### src/rtl/bcd_mod_counter_if.sv
// Bus bundle for one bcd_mod_counter stage: control, load and alarm inputs plus count and status outputs.
// Width of the tens-digit fields follows MSD_W of the attached stage.
interface bcd_mod_counter_if #(
    parameter int MSD_W = 3
);
    logic             clear;
    logic             inc;
    logic             dec;
    logic             load_en;
    logic [3:0]       load_lsd;
    logic [MSD_W-1:0] load_msd;
    logic             alm_en;
    logic [3:0]       alm_lsd;
    logic [MSD_W-1:0] alm_msd;
    logic [3:0]       bcd_lsd;
    logic [MSD_W-1:0] bcd_msd;
    logic             carry;
    logic             borrow;
    logic             at_max;
    logic             at_min;
    logic             load_err;
    logic             alm_match;

    modport master (
        output clear, inc, dec, load_en, load_lsd, load_msd, alm_en, alm_lsd, alm_msd,
        input  bcd_lsd, bcd_msd, carry, borrow, at_max, at_min, load_err, alm_match
    );

    modport slave (
        input  clear, inc, dec, load_en, load_lsd, load_msd, alm_en, alm_lsd, alm_msd,
        output bcd_lsd, bcd_msd, carry, borrow, at_max, at_min, load_err, alm_match
    );
endinterface

### src/rtl/bcd_mod_counter.sv
// Two-digit BCD modulo counter stage (MIN_VAL..MAX_VAL) with up/down count, clear, validated load and status flags.
// Define BCD_MOD_COUNTER_ALARM_EN to enable the alarm match pulse; otherwise alm_match is tied low.
module bcd_mod_counter #(
    parameter int MAX_VAL = 59,
    parameter int MIN_VAL = 0,
    parameter int RST_VAL = 0,
    parameter int MSD_W   = 3
) (
    input logic              clk,
    input logic              rst,
    bcd_mod_counter_if.slave bus
);
    localparam logic [3:0]       MAX_LSD = 4'(MAX_VAL % 10);
    localparam logic [MSD_W-1:0] MAX_MSD = MSD_W'(MAX_VAL / 10);
    localparam logic [3:0]       MIN_LSD = 4'(MIN_VAL % 10);
    localparam logic [MSD_W-1:0] MIN_MSD = MSD_W'(MIN_VAL / 10);
    localparam logic [3:0]       RST_LSD = 4'(RST_VAL % 10);
    localparam logic [MSD_W-1:0] RST_MSD = MSD_W'(RST_VAL / 10);

    logic [3:0]       lsd_q, lsd_d;
    logic [MSD_W-1:0] msd_q, msd_d;
    logic             load_err_q, load_err_d;
    logic             alm_match_q, alm_match_d;
    logic             at_max, at_min;
    logic             count_up, count_down;
    logic             load_ok;
    int               load_val;

    assign at_max     = (msd_q == MAX_MSD) && (lsd_q == MAX_LSD);
    assign at_min     = (msd_q == MIN_MSD) && (lsd_q == MIN_LSD);
    assign count_up   = bus.inc & ~bus.dec;
    assign count_down = bus.dec & ~bus.inc;
    assign load_val   = 10 * int'(bus.load_msd) + int'(bus.load_lsd);
    assign load_ok    = (bus.load_lsd <= 4'd9) && (load_val >= MIN_VAL) && (load_val <= MAX_VAL);

    always_comb begin
        lsd_d      = lsd_q;
        msd_d      = msd_q;
        load_err_d = 1'b0;
        if (bus.clear) begin
            lsd_d = MIN_LSD;
            msd_d = MIN_MSD;
        end else if (bus.load_en) begin
            if (load_ok) begin
                lsd_d = bus.load_lsd;
                msd_d = bus.load_msd;
            end else begin
                load_err_d = 1'b1;
            end
        end else if (count_up) begin
            if (at_max) begin
                lsd_d = MIN_LSD;
                msd_d = MIN_MSD;
            end else if (lsd_q == 4'd9) begin
                lsd_d = 4'd0;
                msd_d = msd_q + MSD_W'(1);
            end else begin
                lsd_d = lsd_q + 4'd1;
            end
        end else if (count_down) begin
            if (at_min) begin
                lsd_d = MAX_LSD;
                msd_d = MAX_MSD;
            end else if (lsd_q == 4'd0) begin
                lsd_d = 4'd9;
                msd_d = msd_q - MSD_W'(1);
            end else begin
                lsd_d = lsd_q - 4'd1;
            end
        end
    end

`ifdef BCD_MOD_COUNTER_ALARM_EN
    // Fire only when the count actually moves onto the alarm value, so holding or retargeting never re-triggers.
    always_comb begin
        alm_match_d = bus.alm_en
                    && ({msd_d, lsd_d} != {msd_q, lsd_q})
                    && (msd_d == bus.alm_msd)
                    && (lsd_d == bus.alm_lsd);
    end
`else
    logic alm_unused;
    assign alm_unused  = ^{bus.alm_en, bus.alm_lsd, bus.alm_msd};
    assign alm_match_d = 1'b0;
`endif

    always_ff @(posedge clk or negedge rst) begin
        if (!rst) begin
            lsd_q       <= RST_LSD;
            msd_q       <= RST_MSD;
            load_err_q  <= 1'b0;
            alm_match_q <= 1'b0;
        end else begin
            lsd_q       <= lsd_d;
            msd_q       <= msd_d;
            load_err_q  <= load_err_d;
            alm_match_q <= alm_match_d;
        end
    end

    // Carry/borrow stay combinational so a cascaded stage rolls over on the same edge as this one.
    assign bus.carry     = bus.inc & ~bus.dec & ~bus.clear & ~bus.load_en & at_max;
    assign bus.borrow    = bus.dec & ~bus.inc & ~bus.clear & ~bus.load_en & at_min;
    assign bus.at_max    = at_max;
    assign bus.at_min    = at_min;
    assign bus.bcd_lsd   = lsd_q;
    assign bus.bcd_msd   = msd_q;
    assign bus.load_err  = load_err_q;
    assign bus.alm_match = alm_match_q;
endmodule

### src/flat_wrapper.sv
// flat-port wrapper written by rule: the top's interface ports become plain ports
module bcd_mod_counter_flat 
#(
    parameter int MAX_VAL = 59,
    parameter int MIN_VAL = 0,
    parameter int RST_VAL = 0,
    parameter int MSD_W   = 3
)
  (clk, rst, bus_clear, bus_inc, bus_dec, bus_load_en, bus_load_lsd, bus_load_msd, bus_alm_en, bus_alm_lsd, bus_alm_msd, bus_bcd_lsd, bus_bcd_msd, bus_carry, bus_borrow, bus_at_max, bus_at_min, bus_load_err, bus_alm_match);
  bcd_mod_counter_if #(.MSD_W(MSD_W)) bus_i ();
  input logic clk;
  input logic rst;
  input wire logic [$bits(bus_i.clear)-1:0] bus_clear;
  input wire logic [$bits(bus_i.inc)-1:0] bus_inc;
  input wire logic [$bits(bus_i.dec)-1:0] bus_dec;
  input wire logic [$bits(bus_i.load_en)-1:0] bus_load_en;
  input wire logic [$bits(bus_i.load_lsd)-1:0] bus_load_lsd;
  input wire logic [$bits(bus_i.load_msd)-1:0] bus_load_msd;
  input wire logic [$bits(bus_i.alm_en)-1:0] bus_alm_en;
  input wire logic [$bits(bus_i.alm_lsd)-1:0] bus_alm_lsd;
  input wire logic [$bits(bus_i.alm_msd)-1:0] bus_alm_msd;
  output wire logic [$bits(bus_i.bcd_lsd)-1:0] bus_bcd_lsd;
  output wire logic [$bits(bus_i.bcd_msd)-1:0] bus_bcd_msd;
  output wire logic [$bits(bus_i.carry)-1:0] bus_carry;
  output wire logic [$bits(bus_i.borrow)-1:0] bus_borrow;
  output wire logic [$bits(bus_i.at_max)-1:0] bus_at_max;
  output wire logic [$bits(bus_i.at_min)-1:0] bus_at_min;
  output wire logic [$bits(bus_i.load_err)-1:0] bus_load_err;
  output wire logic [$bits(bus_i.alm_match)-1:0] bus_alm_match;
  assign bus_i.clear = bus_clear;
  assign bus_i.inc = bus_inc;
  assign bus_i.dec = bus_dec;
  assign bus_i.load_en = bus_load_en;
  assign bus_i.load_lsd = bus_load_lsd;
  assign bus_i.load_msd = bus_load_msd;
  assign bus_i.alm_en = bus_alm_en;
  assign bus_i.alm_lsd = bus_alm_lsd;
  assign bus_i.alm_msd = bus_alm_msd;
  assign bus_bcd_lsd = bus_i.bcd_lsd;
  assign bus_bcd_msd = bus_i.bcd_msd;
  assign bus_carry = bus_i.carry;
  assign bus_borrow = bus_i.borrow;
  assign bus_at_max = bus_i.at_max;
  assign bus_at_min = bus_i.at_min;
  assign bus_load_err = bus_i.load_err;
  assign bus_alm_match = bus_i.alm_match;
  bcd_mod_counter #(.MAX_VAL(MAX_VAL), .MIN_VAL(MIN_VAL), .RST_VAL(RST_VAL), .MSD_W(MSD_W)) u_core (.clk(clk), .rst(rst), .bus(bus_i));
endmodule
### config.mk
export PLATFORM = ihp-sg13g2
export DESIGN_NAME = bcd_mod_counter_flat
export DESIGN_NICKNAME = d
export VERILOG_FILES = /design/src/rtl/bcd_mod_counter_if.sv /design/src/rtl/bcd_mod_counter.sv /design/src/flat_wrapper.sv
export SDC_FILE = /design/constraint.sdc
export NUM_CORES = 1
export LEC_CHECK = 0
export BUFFER_PORTS_ARGS = -buffer_cell sg13g2_buf_4
export CORE_AREA = 18 18 81 84
export DETAILED_ROUTE_END_ITERATION = 8
export DIE_AREA = 0 0 99 102
export PLACE_DENSITY_LB_ADDON = 0.2
export SYNTH_ARGS = -nofsm -noshare
export SYNTH_HDL_FRONTEND = slang
export SYNTH_SLANG_ARGS = --single-unit
### constraint.sdc
create_clock -name clk -period 2.3 [get_ports clk]
set_input_delay 0.46 -clock clk [delete_from_list [all_inputs] [get_ports clk]]
set_output_delay 0.46 -clock clk [all_outputs]
set_load 0.05 [all_outputs]
==> summary.md, run 1 <==
| Metric | Value |
|---|---|
| Status | completed |
| Share of layout cells above drive strength 1 | 21.4% |
| Most frequent cells in the layout | buf_4, o21ai_1, nor2_1, buf_1, dfrbpq_1 |
| GRT Resource Usage Total | 4.63% |
| Rows | 17 |
| Cell Pwr Density | 270 nW/um2 |
| Initial core utilization | 33.3% |
| Syn Std Cell Area | 1330 um2 |
| Tapcell count | 0 |
| Max clock buf depth | 2 |
| Crit path max-delay family | simple AND/OR/NAND/NOR gates |
| CP max stage cell | nor2_1 |
| Die ar. | 10,100 um2 |
| Critical path's largest stage delay | 210 ps |
| MaxCap Viol Count | 0 |
| CP arrival | 1180 ps |
| Post-CTS Setup Bufs | 0 |
| Initial DRC count | 84 |
| WP buf/inv | 2 |
| Post-route clock period utilization | 71.3% |
| CTS tree | built |
| Die height | 102 um |
| Metal4 wire len | 49 um |
| DRT Pass-1 Iters | 4 |
| # H-tree levels | 1 |
| DRC Markers | 0 |
| Area used by multi-input combinational logic | 860 um2 |
| Most common cell after layout, fill and taps aside | buf_4 |
| Pins Over Slew Limit | 0 |
| Area growth syn-to-layout | 28.7% |
| Synth cell types | 28 |
| Cts hold-fix bufs | 0 |
| Register area | 392 um2 |
| CP Data Required Time | 1840 ps |
| First-pass GRT wire length | 5.30 mm |
| Syn Inst Count | 102 |
| Vias per Instance | 6.34 |
| RSZ-0062 raised after global routing | no |
| Final nets | 154 |
| Largest net degree at the start of global routing | 9 |
| Startpoint Class | input port |
| Core area | 4010 um2 |
| Critical path's most frequent cell | buf_4 |
| Avg Inst Size Synth | 13.1 um2 |
| FMAX | 0.610 GHz |
| Setup CP Type | in -> out |
| Clock Skew | 1.86 ps |
| Routed wl Metal3 | 1.37 mm |
| Worst-skew pair later-pin latency | 150 ps |
| Max-fanout violation count | 0 |
| Port bufs | 24 |
| Number of synthesized register bits | 8 |
| TritonCTS Buffers | 3 |
| Final Hold Violating Endpoints | 0 |
| Worst-Margin Slew | 411 ps |
| Final setup viols | 0 |
| Average wire per cell in the routed design | 24.5 um |
| Post-CTS sizing | 0 |
| Die X-Extent | 99 um |
| Antenna violations before repair | 0 |
| LEAKAGE | 0.152 uW |
| Cell breakdown of the critical path | buf_4, nor2_1, nand2_1, nor3_1, buf_4 |
| Final HPWL DP | 2.62 mm |
| Antenna Violating Nets Remaining | 0 |
| Syn_nets | 123 |
| # IOs | 34 |
| Post-Place Setup Slack | 643 ps |
| Ant diodes | 0 |
| Gr ovfl total | 0 |
| Setup ws final | 660 ps |
| Crit path max fanout | 8 |
| Worst hold path type | reg -> reg |
| Clock sink total | 8 |
| Via Count | 830 |
| CTS root buffer | buf_2 |
| Detailed Route WL | 3.21 mm |
| Setup Total Neg Slack | 0 ps |
| Max Used Layer | Metal4 |
| Register area share after synthesis | 29.4% |
| Vias in the first global route | 833 |
| Metal2 wire length | 1.79 mm |
| Most used DFF post-synth | dfrbpq_1 |
| Yosys Warn Count | 1 |
| Peak VDD IR | 0.778 mV |
| Crit. End Element | output port |
| Crit path time final | 1640 ps |
| Gp weighted congestion | 0.490 |
| Fillcell total | 260 |
| Max_slew headroom | 83.6% |
| Reg clk slew, reported paths | 40 ps |
## metrics by stage
stage                     total power (uW)  area [um2]  instances  hold WS, ps  util [%]
final                                  464        1720        131          366      42.8
after global placement                 412        1690        128          353      42.1
after CTS                              466        1720        131          364      42.8
after detailed placement               414        1690        128          351      42.1
after floorplan                        347        1330        102          467         -
after global routing                   491        1720        131          409      42.8
## kinds of logic after synthesis
group                  Yosys count  share of synthesized area (%)
buffers and inverters           10                           5.58
flip-flops                       8                           29.4
other                            1                          0.544
AND/OR/NAND/NOR                 49                           34.2
AO/OA/AOI/OAI                   28                           23.0
XOR/XNOR                         3                           3.27
multiplexers                     3                           4.08
## sequential cells by signal, summed over array words and instances (netlist names)
name,count
u_core.bus.bcd_msd,3
u_core.bus.bcd_lsd,4
u_core.bus.load_err,1
## layer usage
layer	global-route usage, %	vias to the layer above
Metal5	0	-
Metal4	0	0
Metal3	6.84	18
Metal2	12.2	377
Metal1	-	435
## final timing paths
| check | startpoint | to | slack, ps | cells after the start |
|---|---|---|---|---|
| setup / recovery | bus_clear | bus_carry | 660 | 5 |
| setup reg to reg | u_core.bus.bcd_lsd[0] | u_core.bus.bcd_msd[0] | 1000 | 6 |
| min in group asynchronous | rst | u_core.bus.bcd_msd[1] | 530 | 1 |
| hold reg to reg | u_core.bus.bcd_lsd[1] | u_core.bus.bcd_lsd[1] | 370 | 2 |
| hold / removal | u_core.bus.bcd_lsd[1] | u_core.bus.bcd_lsd[1] | 370 | 2 |
| max in group asynchronous | rst | u_core.bus.bcd_lsd[3] | 1750 | 1 |
## power breakdown
group          switching [uW]  total [uW]  internal [uW]
Clock                    26.4        52.3           25.7
Combinational             112         188           75.9
Sequential               12.6         224            211
Total                     151         464            313
## worst min-delay path, delay by kind of cell (launching register included)
kind,cells,cell delay [ps]
AO/OA/AOI/OAI,2,120
flip-flops,1,220
## Yosys cell counts, types with 2 or more instances
cell,number,area (um2)
nor2_1,9,65.3
nor3_1,4,36.3
nand3_1,3,27.2
mux2_1,3,54.4
a21o_1,4,50.8
and2_1,3,27.2
or2_1,2,18.1
nor2b_1,6,54.4
buf_1,3,21.8
nand2_1,6,43.5
a21oi_1,3,27.2
a221oi_1,6,87.1
dfrbpq_1,8,392
nand2b_1,3,27.2
o21ai_1,12,109
inv_1,3,16.3
and3_1,3,38.1
buf_2,4,36.3
nor4_1,5,54.4
a22oi_1,3,32.5
xnor2_1,2,29.0
## final cells by class
type | count | share of cell area [%]
clock buffers | 3 | 1.59
inverters | 3 | 0.951
multi-input cells | 83 | 50.1
flip-flops and latches | 8 | 22.8
tie cells | 1 | 0.423
repair buffers | 33 | 24.1
(Power assumes the default switching activity.)
==> inputs of run 2 (changes only) <==
==> constraint.sdc (replaced) <==
create_clock -name clk -period 1.4 [get_ports clk]
set_input_delay 0.28 -clock clk [delete_from_list [all_inputs] [get_ports clk]]
set_output_delay 0.28 -clock clk [all_outputs]
set_load 0.05 [all_outputs]
==> summary.md, run 2 (synthesized netlist as in run 1, its figures left out) <==
| Metric | Value |
|---|---|
| Status | completed |
| Core area | 4010 um2 (unchanged) |
| Die height | 102 um (unchanged) |
| FMAX | 0.760 GHz |
| Critical path's largest stage delay | 210 ps (about the same) |
| Post-CTS sizing | 0 (unchanged) |
| Startpoint Class | register |
| Ant diodes | 0 (unchanged) |
| Metal2 wire length | 1.86 mm (+4.1%) |
| Die ar. | 10,100 um2 (unchanged) |
| Worst-skew pair later-pin latency | 160 ps (about the same) |
| Most frequent cells in the layout | buf_1, buf_4, o21ai_1 |
| Reg clk slew, reported paths | 50 ps (about the same) |
| Fillcell total | 267 (+2.7%) |
| GRT Resource Usage Total | 4.90% (+0.27 points) |
| Antenna violations before repair | 0 (unchanged) |
| Crit path max-delay family | simple AND/OR/NAND/NOR gates |
| # IOs | 34 (unchanged) |
| Cell depth of the worst setup path | 4 (-1) |
| Clock sink total | 8 (unchanged) |
| Initial core utilization | 33.3% (unchanged) |
| Gr ovfl total | 0 (unchanged) |
| Average wire per cell in the routed design | 23.6 um (-3.8%) |
| Setup Total Neg Slack | 0 ps (unchanged) |
| Worst Hold Slack | 316 ps (-51.0 ps) |
| Crit. End Element | output port |
| Die X-Extent | 99 um (unchanged) |
| CP arrival | 1040 ps (-140 ps) |
| Via Count | 887 (+6.9%) |
| Max-fanout violation count | 0 (unchanged) |
| Clk pwr share | 12.4% (+1.1 points) |
| CP max stage cell | and4_2 |
| CP Data Required Time | 1120 ps (-720 ps) |
| Detailed Route WL | 3.46 mm (+8.0%) |
| Routed wl Metal3 | 1.45 mm (+6.0%) |
| Post-CTS Setup Bufs | 0 (unchanged) |
| Reg-to-Reg End | u_core.bus.bcd_lsd[2] |
| Cell Pwr Density | 436 nW/um2 (+61%) |
| Peak VDD IR | 1.62 mV (+110%) |
| Placed instance count | 133 (+3.9%) |
| Antenna Violating Nets Remaining | 0 (unchanged) |
| Final Hold Violating Endpoints | 0 (unchanged) |
| Initial DRC count | 122 (+45%) |
| TritonCTS Buffers | 3 (unchanged) |
| Comb power frac | 41.4% (+1.0 points) |
| DRC Markers | 0 (unchanged) |
| Area growth syn-to-layout | 39.6% |
| Vias in the first global route | 911 (+9.4%) |
| Sw Share | 32.8% (+0.31 points) |
| Max clock buf depth | 2 (unchanged) |
| Worst hold path type | in -> reg |
| Number of flip-flops in the largest register | 4 (unchanged) |
| Post-Place Setup Slack | 85.6 ps (-558 ps) |
| Area used by multi-input combinational logic | 880 um2 (+2.3%) |
| WP buf/inv | 1 (-1) |
| Most common cell after layout, fill and taps aside | buf_1 |
| Max Used Layer | Metal4 |
| Max_slew headroom | 88.3% (+4.7 points) |
| Pwr Total | 811 uW (+75%) |
| Tapcell count | 0 (unchanged) |
| Setup CP Type | reg -> out |
| Crit path time final | 1320 ps |
| Vias per Instance | 6.03 (-4.8%) |
| Cell breakdown of the critical path | or3_1, nor4_2, and4_2, buf_4 |
| Final setup viols | 0 (unchanged) |
| CTS tree | built |
| Cts hold-fix bufs | 0 (unchanged) |
| Switching power total | 266 uW (+77%) |
| R2r worst-path depth | 8 (+2) |
| Final HPWL DP | 2.72 mm (+3.9%) |
| RSZ-0062 raised after global routing | no |
| Clock Skew | 7.73 ps (+5.87 ps) |
| Internal power | 545 uW (+74%) |
| Post-route clock period utilization | 94.0% |
| Worst-Margin Slew | 292 ps (-119 ps) |
| Final nets | 169 (+9.7%) |
| Port bufs | 24 (unchanged) |
| Reg-to-reg slack, setup | 180 ps (-820 ps) |
| Reg2Reg Launch Point | u_core.bus.bcd_lsd[0] |
| Pins Over Slew Limit | 0 (unchanged) |
| Setup ws final | 84.0 ps (-576 ps) |
| Rows | 17 (unchanged) |
| Register area | 401 um2 (+2.3%) |
| LEAKAGE | 0.141 uW (-7.0%) |
| Reg power frac | 46.1% (-2.2 points) |
| Share of layout cells above drive strength 1 | 24.5% (+3.1 points) |
| Critical Path Source | u_core.bus.bcd_lsd[1] |
| First-pass GRT wire length | 5.54 mm (+4.5%) |
| Largest net degree at the start of global routing | 9 (unchanged) |
| Non-filler instance count after layout | 147 (+12%) |
| Metal4 wire len | 150 um (+210%) |
| DRT Pass-1 Iters | 4 (unchanged) |
| CTS root buffer | buf_2 |
| Gp weighted congestion | 0.492 (+0.39%) |
| MaxCap Viol Count | 0 (unchanged) |
| # H-tree levels | 1 (unchanged) |
| Worst Setup EP | bus_borrow |
| Crit path max fanout | 5 (-3) |
## run 2: worst min-delay path by stage
stage / start / to / slack, ps / cells past startpoint
after floorplan: bus_clear / u_core.bus.bcd_lsd[3] / 360 / 1
after global placement: u_core.bus.bcd_msd[1] / u_core.bus.bcd_msd[1] / 350 / 2
after detailed placement: u_core.bus.bcd_lsd[0] / u_core.bus.bcd_lsd[0] / 350 / 1
after CTS: bus_clear / u_core.bus.bcd_lsd[3] / 320 / 2
after global routing: rst / u_core.bus.bcd_msd[1] / 320 / 1
final: bus_clear / u_core.bus.bcd_lsd[3] / 320 / 2
## run 2: layout make-up
class / count / share of cell area, %
Sequential cell: 8 / 21.5
Timing Repair Buffer: 48 / 28.1
Clock buffer: 4 / 1.85
Inverter: 3 / 0.877
Multi-Input combinational cell: 83 / 47.3
Tie cell: 1 / 0.390
## run 2: per-stage QoR
stage          util [%]  cell area [um2]
6_report           46.4             1860
5_1_grt            46.4             1860
4_1_cts            44.6             1790
3_5_place_dp       43.8             1750
3_3_place_gp       43.8             1750
2_1_floorplan         -             1390
## run 2: power groups by stage
stage | combinational, uW | clock [uW] | sequential [uW]
final | 336 | 101 | 374
after global routing | 368 | 114 | 377
after CTS | 312 | 103 | 380
after detailed placement | 312 | 0 | 384
after global placement | 307 | 0 | 383
after floorplan | 165 | 0 | 426
## run 2: worst register-to-register path, delay by kind of cell (launching register included)
kind / cells / stage delay (ps)
buffers and inverters: 3 / 340
DFF: 1 / 210
muxes: 2 / 250
and+or+nand+nor: 1 / 60
AOI/OAI and AO/OA: 2 / 240
## run 2: metal layers
layer / vias up / track usage [%]
Metal4: 0 / 0.376
Metal1: 467 / -
Metal2: 390 / 12.1
Metal3: 30 / 7.62
Metal5: - / 0
